$ cat config.mk
export PLATFORM = asap7
export DESIGN_NAME = comparator_scan_controller
export DESIGN_NICKNAME = d
export VERILOG_FILES = /design/src/rtl/comparator_scan_controller.sv
export SDC_FILE = /design/constraint.sdc
export NUM_CORES = 1
export LEC_CHECK = 0
export BUFFER_PORTS_ARGS = -buffer_cell BUFx2_ASAP7_75t_R
export CAP_MARGIN = 15
export CORE_AREA = 2 2 16.1 19.1
export CORNER = TC
export DETAILED_ROUTE_END_ITERATION = 10
export DIE_AREA = 0 0 18.1 21.1
export HOLD_SLACK_MARGIN = 10.0
export PLACE_DENSITY = 0.51
export SLEW_MARGIN = 20
export SYNTH_ARGS = -nofsm -noshare
export SYNTH_HDL_FRONTEND = slang
export SYNTH_SLANG_ARGS = --single-unit
$ cat constraint.sdc
# times in ps, capacitances in fF
create_clock -name clock -period 340 [get_ports clock]
set_input_delay 17 -clock clock [delete_from_list [all_inputs] [get_ports clock]]
set_output_delay 17 -clock clock [all_outputs]
set_load 3 [all_outputs]
$ cat src/rtl/comparator_scan_controller.sv
// Comparator scan sequencer: per halfstrip it clears, settles, fires the injector and samples its error counts.
// Define SCAN_SUMMARY_EN to add the sum_thr / worst_hs scan summary outputs.
module comparator_scan_controller #(
  parameter int          FIRE_HOLD     = 12,
  parameter int          SETTLE_CYCLES = 8,
  parameter int          DRAIN_CYCLES  = 3,
  parameter logic [15:0] TIMEOUT       = 16'd4000
) (
  input  logic        clock,
  input  logic        reset_n,
  input  logic        start,
  input  logic        abort,
  input  logic [4:0]  hs_first,
  input  logic [4:0]  hs_last,
  input  logic [11:0] pulses_per_strip,
  input  logic        pulser_ready,
  input  logic [15:0] thresholds_errcnt,
  input  logic [15:0] offsets_errcnt,
  input  logic [15:0] compout_errcnt,
  output logic [4:0]  active_halfstrip,
  output logic        halfstrip_mask_en,
  output logic        fire_pulse,
  output logic [11:0] num_pulses,
  output logic        errcnt_rst,
  output logic        busy,
  output logic        done,
  output logic        timeout_err,
  output logic        result_valid,
  output logic [4:0]  result_hs,
  output logic [15:0] result_thr,
  output logic [15:0] result_off,
  output logic [15:0] result_cmp
`ifdef SCAN_SUMMARY_EN
  ,
  output logic [23:0] sum_thr,
  output logic [4:0]  worst_hs
`endif
);

  typedef enum logic [3:0] {
    IDLE, CLEAR, SETTLE, FIRE, WAIT_BUSY, WAIT_READY, DRAIN, REPORT, NEXT, FINISH
  } state_t;

  localparam logic [15:0] SETTLE_LAST = 16'((SETTLE_CYCLES > 1) ? SETTLE_CYCLES - 1 : 0);
  localparam logic [15:0] FIRE_LAST   = 16'((FIRE_HOLD > 1) ? FIRE_HOLD - 1 : 0);
  localparam logic [15:0] DRAIN_LAST  = 16'((DRAIN_CYCLES > 1) ? DRAIN_CYCLES - 1 : 0);
  localparam logic [15:0] WDOG_LAST   = (TIMEOUT > 16'd1) ? TIMEOUT - 16'd1 : 16'd0;

  state_t      state_q, state_d;
  logic [15:0] cnt_q, cnt_d;
  logic [4:0]  hs_q, hs_d, hs_last_q, hs_last_d;
  logic [11:0] num_q, num_d;
  logic        terr_q, terr_d, forced_q, forced_d, rv_q, rv_d;
  logic [4:0]  res_hs_q, res_hs_d;
  logic [15:0] res_thr_q, res_thr_d, res_off_q, res_off_d, res_cmp_q, res_cmp_d;
  logic [1:0]  rst_sync_q;
  logic        run, scan_start, report_go;
  logic [15:0] thr_s;

  // Reset release takes two edges to reach the FSM, so nothing moves on the release edge.
  always_ff @(posedge clock or negedge reset_n) begin
    if (!reset_n) rst_sync_q <= 2'b00;
    else          rst_sync_q <= {rst_sync_q[0], 1'b1};
  end
  assign run = rst_sync_q[1];

  assign scan_start = (state_q == IDLE) && start && !abort;
  assign report_go  = (state_q == REPORT) && !abort;
  assign thr_s      = forced_q ? 16'hFFFF : thresholds_errcnt;

  always_comb begin
    state_d   = state_q;
    cnt_d     = cnt_q;
    hs_d      = hs_q;
    hs_last_d = hs_last_q;
    num_d     = num_q;
    terr_d    = terr_q;
    forced_d  = forced_q;
    rv_d      = 1'b0;
    res_hs_d  = res_hs_q;
    res_thr_d = res_thr_q;
    res_off_d = res_off_q;
    res_cmp_d = res_cmp_q;
    if (abort && (state_q != IDLE)) begin
      state_d = IDLE;
      cnt_d   = '0;
    end else begin
      case (state_q)
        IDLE: if (scan_start) begin
          state_d   = CLEAR;
          hs_d      = hs_first;
          hs_last_d = hs_last;
          num_d     = (pulses_per_strip == 12'd0) ? 12'd1 : pulses_per_strip;
          terr_d    = 1'b0;
          forced_d  = 1'b0;
          cnt_d     = '0;
        end
        CLEAR: begin
          state_d = SETTLE;
          cnt_d   = '0;
        end
        SETTLE: if (cnt_q >= SETTLE_LAST) begin
          state_d = FIRE;
          cnt_d   = '0;
        end else cnt_d = cnt_q + 16'd1;
        FIRE: if (cnt_q >= FIRE_LAST) begin
          state_d  = WAIT_BUSY;
          cnt_d    = '0;
          forced_d = 1'b0;
        end else cnt_d = cnt_q + 16'd1;
        // The watchdog spans both wait states and wins over a coincident ready edge.
        WAIT_BUSY: if (cnt_q >= WDOG_LAST) begin
          state_d  = REPORT;
          terr_d   = 1'b1;
          forced_d = 1'b1;
          cnt_d    = '0;
        end else begin
          cnt_d = cnt_q + 16'd1;
          if (!pulser_ready) state_d = WAIT_READY;
        end
        WAIT_READY: if (cnt_q >= WDOG_LAST) begin
          state_d  = REPORT;
          terr_d   = 1'b1;
          forced_d = 1'b1;
          cnt_d    = '0;
        end else if (pulser_ready) begin
          state_d = DRAIN;
          cnt_d   = '0;
        end else cnt_d = cnt_q + 16'd1;
        DRAIN: if (cnt_q >= DRAIN_LAST) begin
          state_d = REPORT;
          cnt_d   = '0;
        end else cnt_d = cnt_q + 16'd1;
        REPORT: begin
          state_d   = NEXT;
          rv_d      = 1'b1;
          res_hs_d  = hs_q;
          res_thr_d = thr_s;
          res_off_d = forced_q ? 16'hFFFF : offsets_errcnt;
          res_cmp_d = forced_q ? 16'hFFFF : compout_errcnt;
        end
        NEXT: if (hs_q == hs_last_q) state_d = FINISH;
        else begin
          hs_d    = hs_q + 5'd1;
          state_d = CLEAR;
        end
        FINISH:  state_d = IDLE;
        default: state_d = IDLE;
      endcase
    end
  end

  always_ff @(posedge clock or negedge reset_n) begin
    if (!reset_n) begin
      state_q   <= IDLE;
      cnt_q     <= '0;
      hs_q      <= '0;
      hs_last_q <= '0;
      num_q     <= '0;
      terr_q    <= 1'b0;
      forced_q  <= 1'b0;
      rv_q      <= 1'b0;
      res_hs_q  <= '0;
      res_thr_q <= '0;
      res_off_q <= '0;
      res_cmp_q <= '0;
    end else if (run) begin
      state_q   <= state_d;
      cnt_q     <= cnt_d;
      hs_q      <= hs_d;
      hs_last_q <= hs_last_d;
      num_q     <= num_d;
      terr_q    <= terr_d;
      forced_q  <= forced_d;
      rv_q      <= rv_d;
      res_hs_q  <= res_hs_d;
      res_thr_q <= res_thr_d;
      res_off_q <= res_off_d;
      res_cmp_q <= res_cmp_d;
    end
  end

  assign active_halfstrip  = hs_q;
  assign halfstrip_mask_en = (state_q != IDLE);
  assign busy              = (state_q != IDLE);
  assign fire_pulse        = (state_q == FIRE);
  assign errcnt_rst        = (state_q == CLEAR);
  assign done              = (state_q == FINISH);
  assign num_pulses        = num_q;
  assign timeout_err       = terr_q;
  assign result_valid      = rv_q;
  assign result_hs         = res_hs_q;
  assign result_thr        = res_thr_q;
  assign result_off        = res_off_q;
  assign result_cmp        = res_cmp_q;

`ifdef SCAN_SUMMARY_EN
  logic [23:0] sum_q, sum_d;
  logic [24:0] sum_wide;
  logic [15:0] wv_q, wv_d;
  logic [4:0]  whs_q, whs_d;
  logic        have_q, have_d;

  assign sum_wide = {1'b0, sum_q} + {9'd0, thr_s};

  // Strict greater-than keeps the earliest halfstrip on ties.
  always_comb begin
    sum_d  = sum_q;
    wv_d   = wv_q;
    whs_d  = whs_q;
    have_d = have_q;
    if (scan_start) begin
      sum_d  = '0;
      wv_d   = '0;
      whs_d  = hs_first;
      have_d = 1'b0;
    end else if (report_go) begin
      sum_d = sum_wide[24] ? 24'hFFFFFF : sum_wide[23:0];
      if (!have_q || (thr_s > wv_q)) begin
        wv_d   = thr_s;
        whs_d  = hs_q;
        have_d = 1'b1;
      end
    end
  end

  always_ff @(posedge clock or negedge reset_n) begin
    if (!reset_n) begin
      sum_q  <= '0;
      wv_q   <= '0;
      whs_q  <= '0;
      have_q <= 1'b0;
    end else if (run) begin
      sum_q  <= sum_d;
      wv_q   <= wv_d;
      whs_q  <= whs_d;
      have_q <= have_d;
    end
  end

  assign sum_thr  = sum_q;
  assign worst_hs = whs_q;
`endif

endmodule

After elaboration in Yosys (flattened, before gate mapping)
Cells that the tools add are included.
{"block": "word_totals", "reg_bits": 100, "in_bits": 75, "output_inout_bits": 77, "word_cells": 93}
{"block": "op_classes", "add_sub_neg": 2, "order_cmp": 4, "eq_ne": 20, "muxes": 34, "bitwise": 1, "reduce_logical": 19}
{"operator": "2-to-1 mux 16 bit", "n": 11}
{"operator": "case mux 16 bit (7 select lines)", "n": 1}
{"operator": "2-to-1 mux 4 bit", "n": 10}
{"operator": "case mux 4 bit (9 select lines)", "n": 1}
{"operator": "adder 16 x 1 -> 16 bit, second input constant", "n": 1}
{"operator": "== test 4 x 3 -> 1 bit, second input constant", "n": 4}
{"operator": ">= comparator 16 x 12 -> 1 bit, second input constant", "n": 1}
{"operator": ">= comparator 16 x 2 -> 1 bit, second input constant", "n": 1}
{"operator": ">= comparator 16 x 3 -> 1 bit, second input constant", "n": 1}
{"operator": ">= comparator 16 x 4 -> 1 bit, second input constant", "n": 1}
{"operator": "logical NOT 12 bit", "n": 1}
{"operator": "2-to-1 mux 12 bit", "n": 1}
{"operator": "2-to-1 mux 5 bit", "n": 2}
{"operator": "case mux 5 bit (2 select lines)", "n": 1}
{"operator": "AND reduction 5 bit", "n": 2}
{"operator": "== test 4 x 2 -> 1 bit, second input constant", "n": 2}
{"operator": "== test 4 bit, second input constant", "n": 2}
{"operator": "inequality test 4 bit, second input constant", "n": 2}
{"operator": "nonzero test 8 bit", "n": 1}
{"operator": "AND reduction 7 bit", "n": 1}
{"operator": "inequality test 3 bit, second input constant", "n": 2}
{"operator": "AND reduction 3 bit", "n": 2}
{"operator": "AND reduction 6 bit", "n": 1}
{"operator": "adder 5 x 1 -> 5 bit, second input constant", "n": 1}
{"operator": "18 further kinds", "n": 27}

Depth between registers and ports, before layout
Gate-level depths: netlist of run 1.
{"block": "depth", "word_depth": 6, "mapped_depth": 8, "mapped_depth_nobuf": 6}

Worst setup path after synthesis of run 1
OpenSTA, ideal clock, no wires.
{"block": "synth_timing", "path_kind": "flip-flop to flip-flop", "from": "reg state_q[0]", "to": "reg cnt_q[10]", "setup_ps": 18.7, "arrival_ps": 295.8, "required_time_ps": 321.3, "path_slack_ps": 25.4, "path_stages_with_launch": 9, "n_path_buf": 2, "period_less_slack_ps": 314.6, "path_cell_list": "DFFASRHQNx1 -> AND4x2 -> BUFx6f -> OA21x2 -> OR3x1 -> BUFx3 -> OR4x1 -> XOR2x2 -> AND2x2"}
{"block": "synth_between", "elab_chain_len": 5, "word_cells_on_any_way": 16, "classes_between": "eq/ne (7); mux (2); reduce/logical (7)"}
{"item": "from (decl)", "line": "49", "rtl": "state_t state_q, state_d;"}
{"item": "from (signal assigned)", "line": "168", "rtl": "state_q <= state_d;"}
{"item": "logical NOT 4 bit", "line": "67, 88"}
{"item": "logical AND 1 bit (2 in a row)", "line": "67", "rtl": "assign scan_start = (state_q == IDLE) && start && !abort;"}
{"item": "inequality test 3 x 2 -> 1 bit (no source line)"}
{"item": "AND reduction 3 bit (no source line)"}
{"item": "to (signal assigned)", "line": "169", "rtl": "cnt_q <= cnt_d;"}
{"item": "to (decl)", "line": "50", "rtl": "logic [15:0] cnt_q, cnt_d;"}
Several ways; a longest one is shown, not always the timed one.
A chain may end at the register's enable or synchronous reset.

Worst setup path in the final report of run 1
{"block": "layout_timing", "from": "reg state_q[0]", "to": "reg res_cmp_q[13], in the netlist result_cmp[13]"}
{"block": "layout_between", "elab_chain_len": 4, "word_cells_on_any_way": 5, "classes_between": "eq/ne (1); bitwise (1); reduce/logical (3)"}
{"item": "nonzero test 4 bit", "line": "84", "rtl": "if (abort && (state_q != IDLE)) begin"}
{"item": "logical AND 1 bit", "line": "84"}
{"item": "inverter 1 bit (no source line)"}
{"item": "AND reduction 3 bit (no source line) *"}
{"item": "to (signal assigned)", "line": "179", "rtl": "res_cmp_q <= res_cmp_d;"}
{"item": "to (decl)", "line": "55", "rtl": "logic [15:0] res_thr_q, res_thr_d, res_off_q, res_off_d, res_cmp_q, res_cmp_d;"}
Every way passes the cells marked *; elsewhere a longest branch is shown, timed or not.

==> results of run 1 <==
-- final timing paths --
path / slack [ps] / endpoint / startpoint / depth (start not counted)
min: 12 / result_hs[4] / reset_n / 5
min reg2reg: 44 / rst_sync_q[1] / rst_sync_q[0] / 1
max in group asynchronous: 224 / state_q[3] / reset_n / 5
max reg2reg: 10 / result_cmp[13] / state_q[0] / 6
min in group clock: 16 / hs_last_q[1] / hs_last[1] / 5
max: 10 / result_cmp[13] / state_q[0] / 6
-- metal layers --
metal	vias to the layer above	track usage
M1	2336	-
M4	86	0.0224
M6	0	0
M7	-	0
M2	3334	0.131
M3	378	0.124
M5	0	0.0226
-- logic make-up (layout without fill, tap and decap cells) --
logic type      count (synthesis)  after routing  share of synthesized area
flops                          96             96                      0.516
compound gates                116            116                      0.171
simple gates                  152            152                      0.199
other cells                     1             97                   0.000621
buf+inv                       117            432                     0.0910
xor+xnor                       10             10                     0.0228
-- flip-flops by register name, indices dropped and copies added, names as in the netlist --
register          count
hs_last_q             5
result_thr           16
result_valid          1
rst_sync_q            2
result_hs             5
state_q               4
timeout_err           1
result_cmp           16
cnt_q                12
active_halfstrip      5
forced_q              1
num_pulses           12
result_off           16
-- synthesized netlist by cell type, types with 3 or more instances --
master / n
BUFx2_ASAP7_75t_R: 21
OA211x2_ASAP7_75t_R: 4
AND2x2_ASAP7_75t_R: 17
BUFx6f_ASAP7_75t_R: 4
OAI21x1_ASAP7_75t_R: 6
INVx1_ASAP7_75t_R: 85
AO32x1_ASAP7_75t_R: 6
OR3x1_ASAP7_75t_R: 56
AO21x1_ASAP7_75t_R: 32
OR5x1_ASAP7_75t_R: 4
OR4x1_ASAP7_75t_R: 6
OR2x2_ASAP7_75t_R: 8
NOR2x1_ASAP7_75t_R: 12
AND4x2_ASAP7_75t_R: 3
AND3x1_ASAP7_75t_R: 17
XNOR2x2_ASAP7_75t_R: 4
AND4x1_ASAP7_75t_R: 3
BUFx3_ASAP7_75t_R: 4
XOR2x2_ASAP7_75t_R: 6
OA21x2_ASAP7_75t_R: 58
NAND2x1_ASAP7_75t_R: 17
DFFASRHQNx1_ASAP7_75t_R: 96
-- critical path, delay by kind of cell, from the launching register on --
family / cells / cell delay, ps
buf+inv: 2 / 64
flops: 1 / 85
compound gates: 1 / 19
simple gates: 3 / 129
-- timing repair --
action | CTS | global route
setup buffers | 0 | 2
endpoints found under the hold margin | 119 | 0
setup endpoints to repair | 0 | 6
hold buffers | 154 | 0
-- through the flow --
| step | util | cells | power, mW | setup WS (ps) |
|---|---|---|---|---|
| 2_1_floorplan | - | 588 | 1.11 | 25.4 |
| 3_3_place_gp | 0.378 | 855 | 1.33 | 10.7 |
| 3_5_place_dp | 0.378 | 855 | 1.33 | 1.89 |
| 4_1_cts | 0.432 | 1025 | 1.54 | 0.181 |
| 5_1_grt | 0.433 | 1027 | 1.60 | 2.64 |
| 6_report | 0.433 | 1027 | 1.54 | 10.0 |
-- power by group through the flow --
stage                     logic, mW  clock network (mW)  registers (mW)
final                         0.810               0.175           0.550
after floorplan               0.559                   0           0.551
after detailed placement      0.765                   0           0.564
after CTS                     0.810               0.181           0.554
after global routing          0.852               0.191           0.557
after global placement        0.764                   0           0.563
-- cell type report --
type	instances	area [um2]	share of cell area
sequential	96	36.4	0.357
multi-input combinational	278	27.6	0.271
timing repair buffer	329	24.6	0.242
tie	97	4.24	0.0417
inverter	87	3.83	0.0377
tap	124	3.62	0.0355
clock buffer	11	1.06	0.0105
clock inverter	5	0.394	0.00387
==> results list, run 1 <==
- Status: finished, final reports clean
- For this block, wires on M2 add up to 730 um.
* Largest net degree at the start of global routing: 60
* Setup TNS after final layout: 0 ps
- Final routed wire length divided by cell count: 1.89 um
- Across the VDD grid, the largest voltage drop is 0.00441 V.
- Leakage power total: 73.0 nW
- For this run, the register share of the synthesized area comes to 0.516.
* Kind of critical path: reg -> reg
- Fillers: 1219
- The share of total power dissipated in combinational logic is 0.528.
- Number of flip-flops and latches in the synthesized netlist: 96
- After routing the design area is 102 um2.
* Area share of the largest cell type after synthesis: 0.516
- Tightest Hold Check Type: in -> async
* Core area: 235 um2
- Post-cts sizing count: 0
- Highest net fanout along the worst path: 48
- By area the synthesized netlist is led by DFFASRHQNx1_ASAP7_75t_R, OA21x2_ASAP7_75t_R, OR3x1_ASAP7_75t_R.
- Summing every instance area after synthesis gives 70.5 um2.
- Endpoint required time on the critical path: 402 ps
- The netlist uses 40 different library cells.
* Final worst-path cycle share: 0.971
- Of the total power, the share spent switching nets is 0.393.
* Die boundary width: 18.1 um
- Dpl hpwl: 1.40 mm
- Headroom to the max-slew limit: 0.261
* Overall overflow remaining after global route: 0
- Total routed wirelength: 1.95 mm
* Type of element capturing the critical path: flop
- The slowest stage of the critical path is the DFFASRHQNx1_ASAP7_75t_R cell.
- Instance count of the mapped netlist: 492
- The cell that appears most often on the critical path is OR3x1_ASAP7_75t_R.
* Gpl congestion: 0.551
- Skew-Pair Late Insertion Delay: 67 ps
- In the synthesized netlist the async set-or-reset flop fraction comes to 1.00.
- Root buffer selected by CTS: BUFx4_ASAP7_75t_R
- The routed layout has 6134 vias.
- The signal on the critical path passes through BUFx3 -> OR4x1 -> OR3x1 -> BUFx6f -> OR3x1 -> OA21x2.
- Worst Hold Slack: 12.3 ps
- For this run, the post-layout net count is 973.
* Post-synthesis to final-layout area growth: 44.5%
* TritonCTS clock tree: built
* Top-Level Pins: 152
- In this design, the stage delay of the slowest critical-path cell is 85 ps.
* Maximum capacitance violations: 0
- The floorplan step defined a die boundary enclosing 382 um2.
* TritonCTS Buffers: 9
* Maximum clock rate: 3030 MHz
- Layout cell share with drive strength beyond 1: 0.504
- For this configuration, the core starts out at a cell density of 0.300.
- The number of antenna diodes in the final layout is 0.
- Number of failing setup endpoints in the final timing report: 0
- Unrepaired setup endpoints after global routing: no
- CTS saw 96 sinks.
* Die H: 21.1 um
* Antenna Nets Post-Route: 0
- In this run the core area contains 62 standard-cell rows.
- The detailed router finished its first iteration with 98 violations.
- M3 wire len: 939 um
- Flop pwr share: 0.358
- Leaving out fill and tap cells, the most frequent cells in the layout are BUFx2_ASAP7_75t_R, TIEHIx1_ASAP7_75t_R, DFFASRHQNx1_ASAP7_75t_R, INVx1_ASAP7_75t_R, OA21x2_ASAP7_75t_R.
- The final max-slew violation count was 0.
- CTS clk-pin slew, worst paths: 29 ps
- Port Buffer Count: 151
- Internal power consumption: 0.932 mW
- Of the total power, the clock network draws 0.114.
* Routed length on M4: 193 um
* Worst Tran Pin Value: 236 ps
* Mean area per synthesized cell: 0.143 um2
* First-pass GRT wire length: 3.05 mm
- The count of final hold-check violations was 0.
* Commonest non-fill, non-tap cell in the layout: BUFx2_ASAP7_75t_R
- For this run, the number of Yosys warnings is 1.
- Summing all placed instances gives a cell area of 89.0 um2.
* Highest metal layer with signal wires: M5
* Leading area contributor after synthesis: DFFASRHQNx1_ASAP7_75t_R
- Worst clock skew: 4.67 ps
- Type of origin of the critical path: flop
* Clock tree buffer depth: 2
- Power spread over the standard cell area amounts to 15100 mW/mm2.
- For the worst setup path, the data arrival time is 392 ps.
- In the synthesized netlist the dominant register cell turns out to be DFFASRHQNx1_ASAP7_75t_R.
- The number of global-route vias before repair is 5831.
- H-tree depth reported by CTS: 3
- Minimum clock period after layout: 330 ps
* Tot GR Track Use: 0.0616
- In the routed design, unresolved DRC markers number 0.
- Reported net switching power: 0.603 mW
- After detailed routing, the number of vias per cell comes to 5.97.
* Number of iterations in the first detailed-routing pass: 4
No activity file was read; power rests on OpenSTA's default activity.
==> run 2: changes to the inputs <==
ABC_AREA = 1   (was not set)
ABC_CLOCK_PERIOD_IN_PS = 340   (was not set)
CELL_PAD_IN_SITES_DETAIL_PLACEMENT = 1   (was not set)
CELL_PAD_IN_SITES_GLOBAL_PLACEMENT = 1   (was not set)
CORE_AREA = 2 2 16.9 20.1   (was 2 2 16.1 19.1)
DIE_AREA = 0 0 18.9 22.1   (was 0 0 18.1 21.1)
PLACE_DENSITY = 0.6   (was 0.51)
==> results list, run 2 <==
* M2 routed wirelength after detailed routing: 909 um
- Unique cell type count in the Yosys netlist: 27
- Overall overflow remaining after global route: 0
* CTS clk-pin slew, worst paths: 28 ps
* Number of flip-flops and latches in the synthesized netlist: 96
- In this run the worst path has a maximum fanout of 49.
* Largest net degree at the start of global routing: 67
- Core area: 264 um2
- Final worst-path cycle share: 0.973
- For this run, the leading register cell type out of synthesis is DFFASRHQNx1_ASAP7_75t_R.
- The library cell used most frequently in the layout, excluding fill and tap cells, is BUFx2_ASAP7_75t_R.
- Setup TNS after final layout: 0 ps
- Portion of the post-synthesis area used by sequential elements: 0.462
- The longest clock path from root to sink contains 2 buffers.
* Number of failing setup endpoints in the final timing report: 0
* Post-synthesis to final-layout area growth: 39.0%
- For this block, the routed nets add up to 2.32 mm of wire.
- Setup repair after global routing left no endpoint under its margin.
* Initial Utilization: 0.298
- The final max-slew violation count is 0.
- Buffers inserted during clock tree synthesis total 9.
* Tightest Hold Check Type: in -> async
- The floorplan step defined a die boundary enclosing 418 um2.
* Detailed Route Iter0 Violations: 74
- Leading area contributor after synthesis: DFFASRHQNx1_ASAP7_75t_R
- The first global-routing pass estimated 3.64 mm of wire.
- Kind of critical path: reg -> reg
* Number of endpoints with negative hold slack in the final report: 0
- DR vias: 6537
* Maximum capacitance violations: 0
- After detailed routing, the number of vias per cell comes to 5.93.
- Leakage power total: 84.5 nW
- Commonest cells after routing, fill and taps aside: BUFx2_ASAP7_75t_R, INVx1_ASAP7_75t_R, TIEHIx1_ASAP7_75t_R, DFFASRHQNx1_ASAP7_75t_R, AO21x1_ASAP7_75t_R
- The die is 22.1 um tall.
* Antenna Nets Post-Route: 0
- TritonCTS clock tree: built
* H-tree depth reported by CTS: 3
* Routed length on M4: 195 um
- In the routed design, unresolved DRC markers number 0.
- The flow ran to the end, and the final reports show no timing, DRC or antenna violations.
* Worst clock skew: 5.32 ps
- At the worst endpoint, the arrival time is 393 ps.
- The worst register-to-register path begins at state_q[1].
- Counting flops with an async set or reset pin after synthesis yields a share of 1.00.
- Number of iterations in the first detailed-routing pass: 4
- For this run, the number of Yosys warnings is 1.
* Synth Cell Area: 78.7 um2
- Minimum clock period after layout: 331 ps
- Tot GR Track Use: 0.0675
- Cells taking the most area after synthesis: DFFASRHQNx1_ASAP7_75t_R, AO21x1_ASAP7_75t_R, OA21x2_ASAP7_75t_R
- Once placement completed, the tool counted placed cells totaling 932.
* M3 wire len: 1.13 mm
- Of the cells placed in the final design, the portion with a size suffix greater than 1 is 0.446.
- In this run the mean area of a mapped cell was 0.139 um2.
- Gpl congestion: 0.553
- After the last flow step, the layout net total stands at 1041.
- Across all register-to-register paths, the minimum setup slack is 9 ps.
* Cells on worst reg2reg path: 8
- Most used standard cell by instance count after synthesis: INVx1_ASAP7_75t_R
- Type of element capturing the critical path: flop
* Endpoint required time on the critical path: 402 ps
* Total number of clock tree sinks: 96
- Type of origin of the critical path: flop
* Number of global-route vias before repair: 6489
- Num rows: 66
- Final routed wire length divided by cell count: 2.10 um
- Skew-Pair Late Insertion Delay: 68 ps
- The finished layout holds 1102 standard cells, fillers aside.
- Worst Tran Pin Value: 150 ps
- The count of buffers added on input and output ports is 151.
- Headroom to the max-slew limit: 0.532
- Root buffer selected by CTS: BUFx4_ASAP7_75t_R
* Dpl hpwl: 1.65 mm
* Die boundary width: 18.9 um
* Instance count of the mapped netlist: 566
- Counting instances in the post-synthesis netlist gives the leading cell types as INVx1_ASAP7_75t_R, DFFASRHQNx1_ASAP7_75t_R, AO21x1_ASAP7_75t_R.
* Peak supply drop: 0.00260 V
- Pwr Density: 11800 mW/mm2
- The repair_antennas step left the layout with diodes totalling 0.
* Top-Level Pins: 152
* Maximum clock rate: 3020 MHz
- Of the post-synthesis cell area, the dominant cell type holds 0.462.
* Worst R2R End: result_thr[7]
- Critical path origin: state_q[1]
[run 2: layout make-up]
cell class	count	area, um2
multi-input combinational	331	34.5
tie	97	4.24
timing repair buffer	323	24.0
clock buffer	11	1.17
inverter	108	4.88
clock inverter	4	0.365
sequential	96	36.4
tap	132	3.85
fill	1776	154
[run 2: cells by family (layout without fill, tap and decap cells)]
kind of cell    count (synthesis)  in the layout  synth area share
compound gates                174            174             0.218
simple gates                  140            140             0.185
buf+inv                       138            446            0.0991
flops                          96             96             0.462
xor+xnor                       17             17            0.0346
other cells                     1             97          0.000556
[run 2: worst max-delay path by stage]
stage          cells past startpoint             end
2_1_floorplan                      8       cnt_q[11]
3_3_place_gp                       7   result_thr[6]
3_5_place_dp                       7   result_thr[7]
4_1_cts                            7  result_off[12]
5_1_grt                            8   result_thr[7]
6_report                           8   result_thr[7]
[run 2: routing by layer]
layer | GRT usage | part of all wire
M2 | 0.146 | 0.39
M3 | 0.141 | 0.49
M4 | 0.0233 | 0.084
M5 | 0.0168 | 0.035
M6 | 0 | 0
M7 | 0 | 0
[run 2: timing repair]
item,in CTS,in global routing
setup endpoints to repair,0,32
hold buffers,151,1
setup buffers,0,3
resized for setup,0,1
endpoints found under the hold margin,104,1
[run 2: critical path: stages, from the launching register on]
cell and delay [ps]:
DFFASRHQNx1_ASAP7_75t_R 81, NAND2x2_ASAP7_75t_R 32, NOR2x2_ASAP7_75t_R 26, NOR2x2_ASAP7_75t_R 25, NOR2x2_ASAP7_75t_R 24, AND2x4_ASAP7_75t_R 31
BUFx6f_ASAP7_75t_R 31, OA21x2_ASAP7_75t_R 34, AO21x1_ASAP7_75t_R 23
[run 2: power by group]
part / switching (mW) / internal (mW)
logic: 0.406 / 0.288
registers: 0.0505 / 0.367
clock network: 0.117 / 0.0668
total: 0.574 / 0.722
[run 2: through the flow]
stage          worst slack, ps  hold WS (ps)  instance area (um2)  power (mW)   util
6_report                  9.18          11.8                  109        1.30  0.415
5_1_grt                  0.441          10.7                  109        1.36  0.415
4_1_cts                   5.73          11.1                  109        1.30  0.413
3_5_place_dp              9.59          33.9                 96.4        1.08  0.366
3_3_place_gp              18.1          34.4                 96.4        1.08  0.366
2_1_floorplan             43.7         -4.16                 82.9       0.925      -
==> run 3: changes to the inputs <==
ABC_AREA = not set   (was 1)
CORE_AREA = 2 2 16.1 19.1   (was 2 2 16.9 20.1)
DIE_AREA = 0 0 18.1 21.1   (was 0 0 18.9 22.1)
PLACE_DENSITY = 0.61   (was 0.6)
==> results list, run 3 (synthesis gave the netlist of run 1 again) <==
- Type of element capturing the critical path: flop
* Number of iterations in the first detailed-routing pass: 2
- Summed over all nets, the half-perimeter wirelength after detailed placement is 1.48 mm.
* Number of standard cells in the final layout excluding fillers: 1029
- The final max-slew violation count is 0.
- In this run the standard cell core region covers 235 um2.
* Number of endpoints with negative hold slack in the final report: 0
- Post-CTS repair changed the size of 0 cells.
* Endpoint required time on the critical path: 392 ps
- The internal power of the cells totals 0.976 mW.
- Tightest Hold Check Type: in -> async
- In the routed design, unresolved DRC markers number 0.
* Clock tree buffer depth: 2
* Worst clock skew: 4.92 ps
- Port Buffer Count: 151
- After clock tree synthesis, the clock-pin slew on the worst setup and hold paths is 28 ps.
- Flop pwr share: 0.346
* Worst Tran Pin Value: 199 ps
* Nets: 975
* Type of origin of the critical path: flop
* Commonest non-fill, non-tap cell in the layout: BUFx2_ASAP7_75t_R
- Number of global-route vias before repair: 6063
- Summed over all cells, the static leakage comes to 74.0 nW.
- Using the TritonRoute via totals, the vias-per-cell ratio works out to 6.11.
- For the worst setup path, the data arrival time is 386 ps.
* Final routed wire length divided by cell count: 2.10 um
- Skew-Pair Late Insertion Delay: 67 ps
* Pwr Density: 15500 mW/mm2
* Portion of total power attributed to the clock network: 0.132
* Root buffer selected by CTS: BUFx4_ASAP7_75t_R
- Maximum clock rate: 3000 MHz
- TritonCTS clock tree: built
- Gpl congestion: 0.555
* Initial Utilization: 0.300
- Maximum capacitance violations: 0
* Total number of clock tree sinks: 96
* Num rows: 62
- Top-Level Pins: 152
- Entering global routing, the biggest net connects 60 pins.
- The first global-routing pass estimated 3.31 mm of wire.
* Antenna Nets Post-Route: 0
* Sw Share: 0.385
* Status: finished, final reports clean
- Die footprint: 382 um2
* Detailed Route Iter0 Violations: 45
* Minimum clock period after layout: 334 ps
- Final hold analysis gives a worst-case slack of 15.6 ps.
- Across the VDD grid, the largest voltage drop is 0.00399 V.
* Layout cell share with drive strength beyond 1: 0.505
* Kind of critical path: reg -> reg
* Tot GR Track Use: 0.0672
* TritonCTS Buffers: 9
- The die is 21.1 um tall.
* Headroom to the max-slew limit: 0.379
* Antenna diode count: 0
- In this run the power spent charging and discharging nets is 0.610 mW.
* Die boundary width: 18.1 um
- Overall overflow remaining after global route: 0
* Total routed wirelength: 2.16 mm
- Number of failing setup endpoints in the final timing report: 0
* DR vias: 6288
* Fraction of power consumed by combinational cells: 0.522
* Placed Cells: 855
* Highest net fanout along the worst path: 6
* Fillers: 1612
* Commonest cells after routing, fill and taps aside: BUFx2_ASAP7_75t_R, TIEHIx1_ASAP7_75t_R, DFFASRHQNx1_ASAP7_75t_R, INVx1_ASAP7_75t_R, OA21x2_ASAP7_75t_R
* H-tree depth reported by CTS: 3
- Relative to the synthesized area, the layout overhead comes to 45.3%.
- Final worst-path cycle share: 0.982
run 3: changes by cell type in the layout (fill, tap and decap cells not counted), sizes merged, moves of 17 or more:
cell,previous run,this run
OR3,0,57
AO21,80,33
NOR2,42,12
INV,112,88
NAND2,38,18
OAI21,23,6
run 3: final timing paths:
check,startpoint,to,slack (ps),depth (start not counted)
worst max-delay path,state_q[2],active_halfstrip[4],6,7
worst min-delay path,reset_n,result_cmp[12],16,5
worst max register to register,state_q[2],active_halfstrip[4],6,7
worst min register to register,rst_sync_q[0],rst_sync_q[1],48,1
max in group asynchronous,reset_n,result_cmp[2],241,5
min in group clock,hs_first[0],active_halfstrip[0],16,4
run 3: power by group through the flow:
stage | registers [mW] | logic (mW) | clock network (mW)
2_1_floorplan | 0.551 | 0.559 | 0
3_3_place_gp | 0.563 | 0.768 | 0
3_5_place_dp | 0.565 | 0.773 | 0
4_1_cts | 0.555 | 0.819 | 0.216
5_1_grt | 0.557 | 0.869 | 0.224
6_report | 0.549 | 0.828 | 0.210
run 3: final cells by class:
cell class	instances	area (um2)	area share
Timing Repair Buffer	331	24.8	0.242
Inverter	87	3.83	0.0374
Clock buffer	15	1.82	0.0178
Multi-Input combinational cell	278	27.6	0.270
Sequential cell	96	36.4	0.355
Tap cell	124	3.62	0.0353
Tie cell	97	4.24	0.0414
Clock inverter	1	0.0729	0.000712
run 3: critical path, cell delays in order, from the launching register on:
cell and delay, ps:
DFFASRHQNx1_ASAP7_75t_R 79, BUFx3_ASAP7_75t_R 33, NAND2x2_ASAP7_75t_R 12, OR3x2_ASAP7_75t_R 44, OR5x2_ASAP7_75t_R 66, NAND2x1_ASAP7_75t_R 32
AO21x1_ASAP7_75t_R 23, AO32x1_ASAP7_75t_R 26
run 3: per-layer routing:
layer	up-vias	global-route usage	wire length [um]
M7	-	0	0
M6	0	0	0
M5	0	0.0250	96
M4	91	0.0231	197
M3	352	0.136	1070
M2	3505	0.144	799
M1	2340	-	-
run 3: through the flow:
step	cell area (um2)	setup WS (ps)	util	TNS (ps)	total power [mW]
floorplan	74.7	25.4	-	0	1.11
global placement	88.9	14.4	0.378	0	1.33
detailed placement	88.9	2.88	0.378	0	1.34
CTS	102	1.71	0.434	0	1.59
global route	102	-0.727	0.436	-0.727	1.65
finish	102	6.21	0.436	0	1.59
run 3: repair_timing:
action / 4_1_cts / 5_1_grt
hold buffers: 155 / 0
hold endpoints to repair: 113 / 0
setup buffers: 0 / 3
endpoints found under the setup margin: 0 / 11
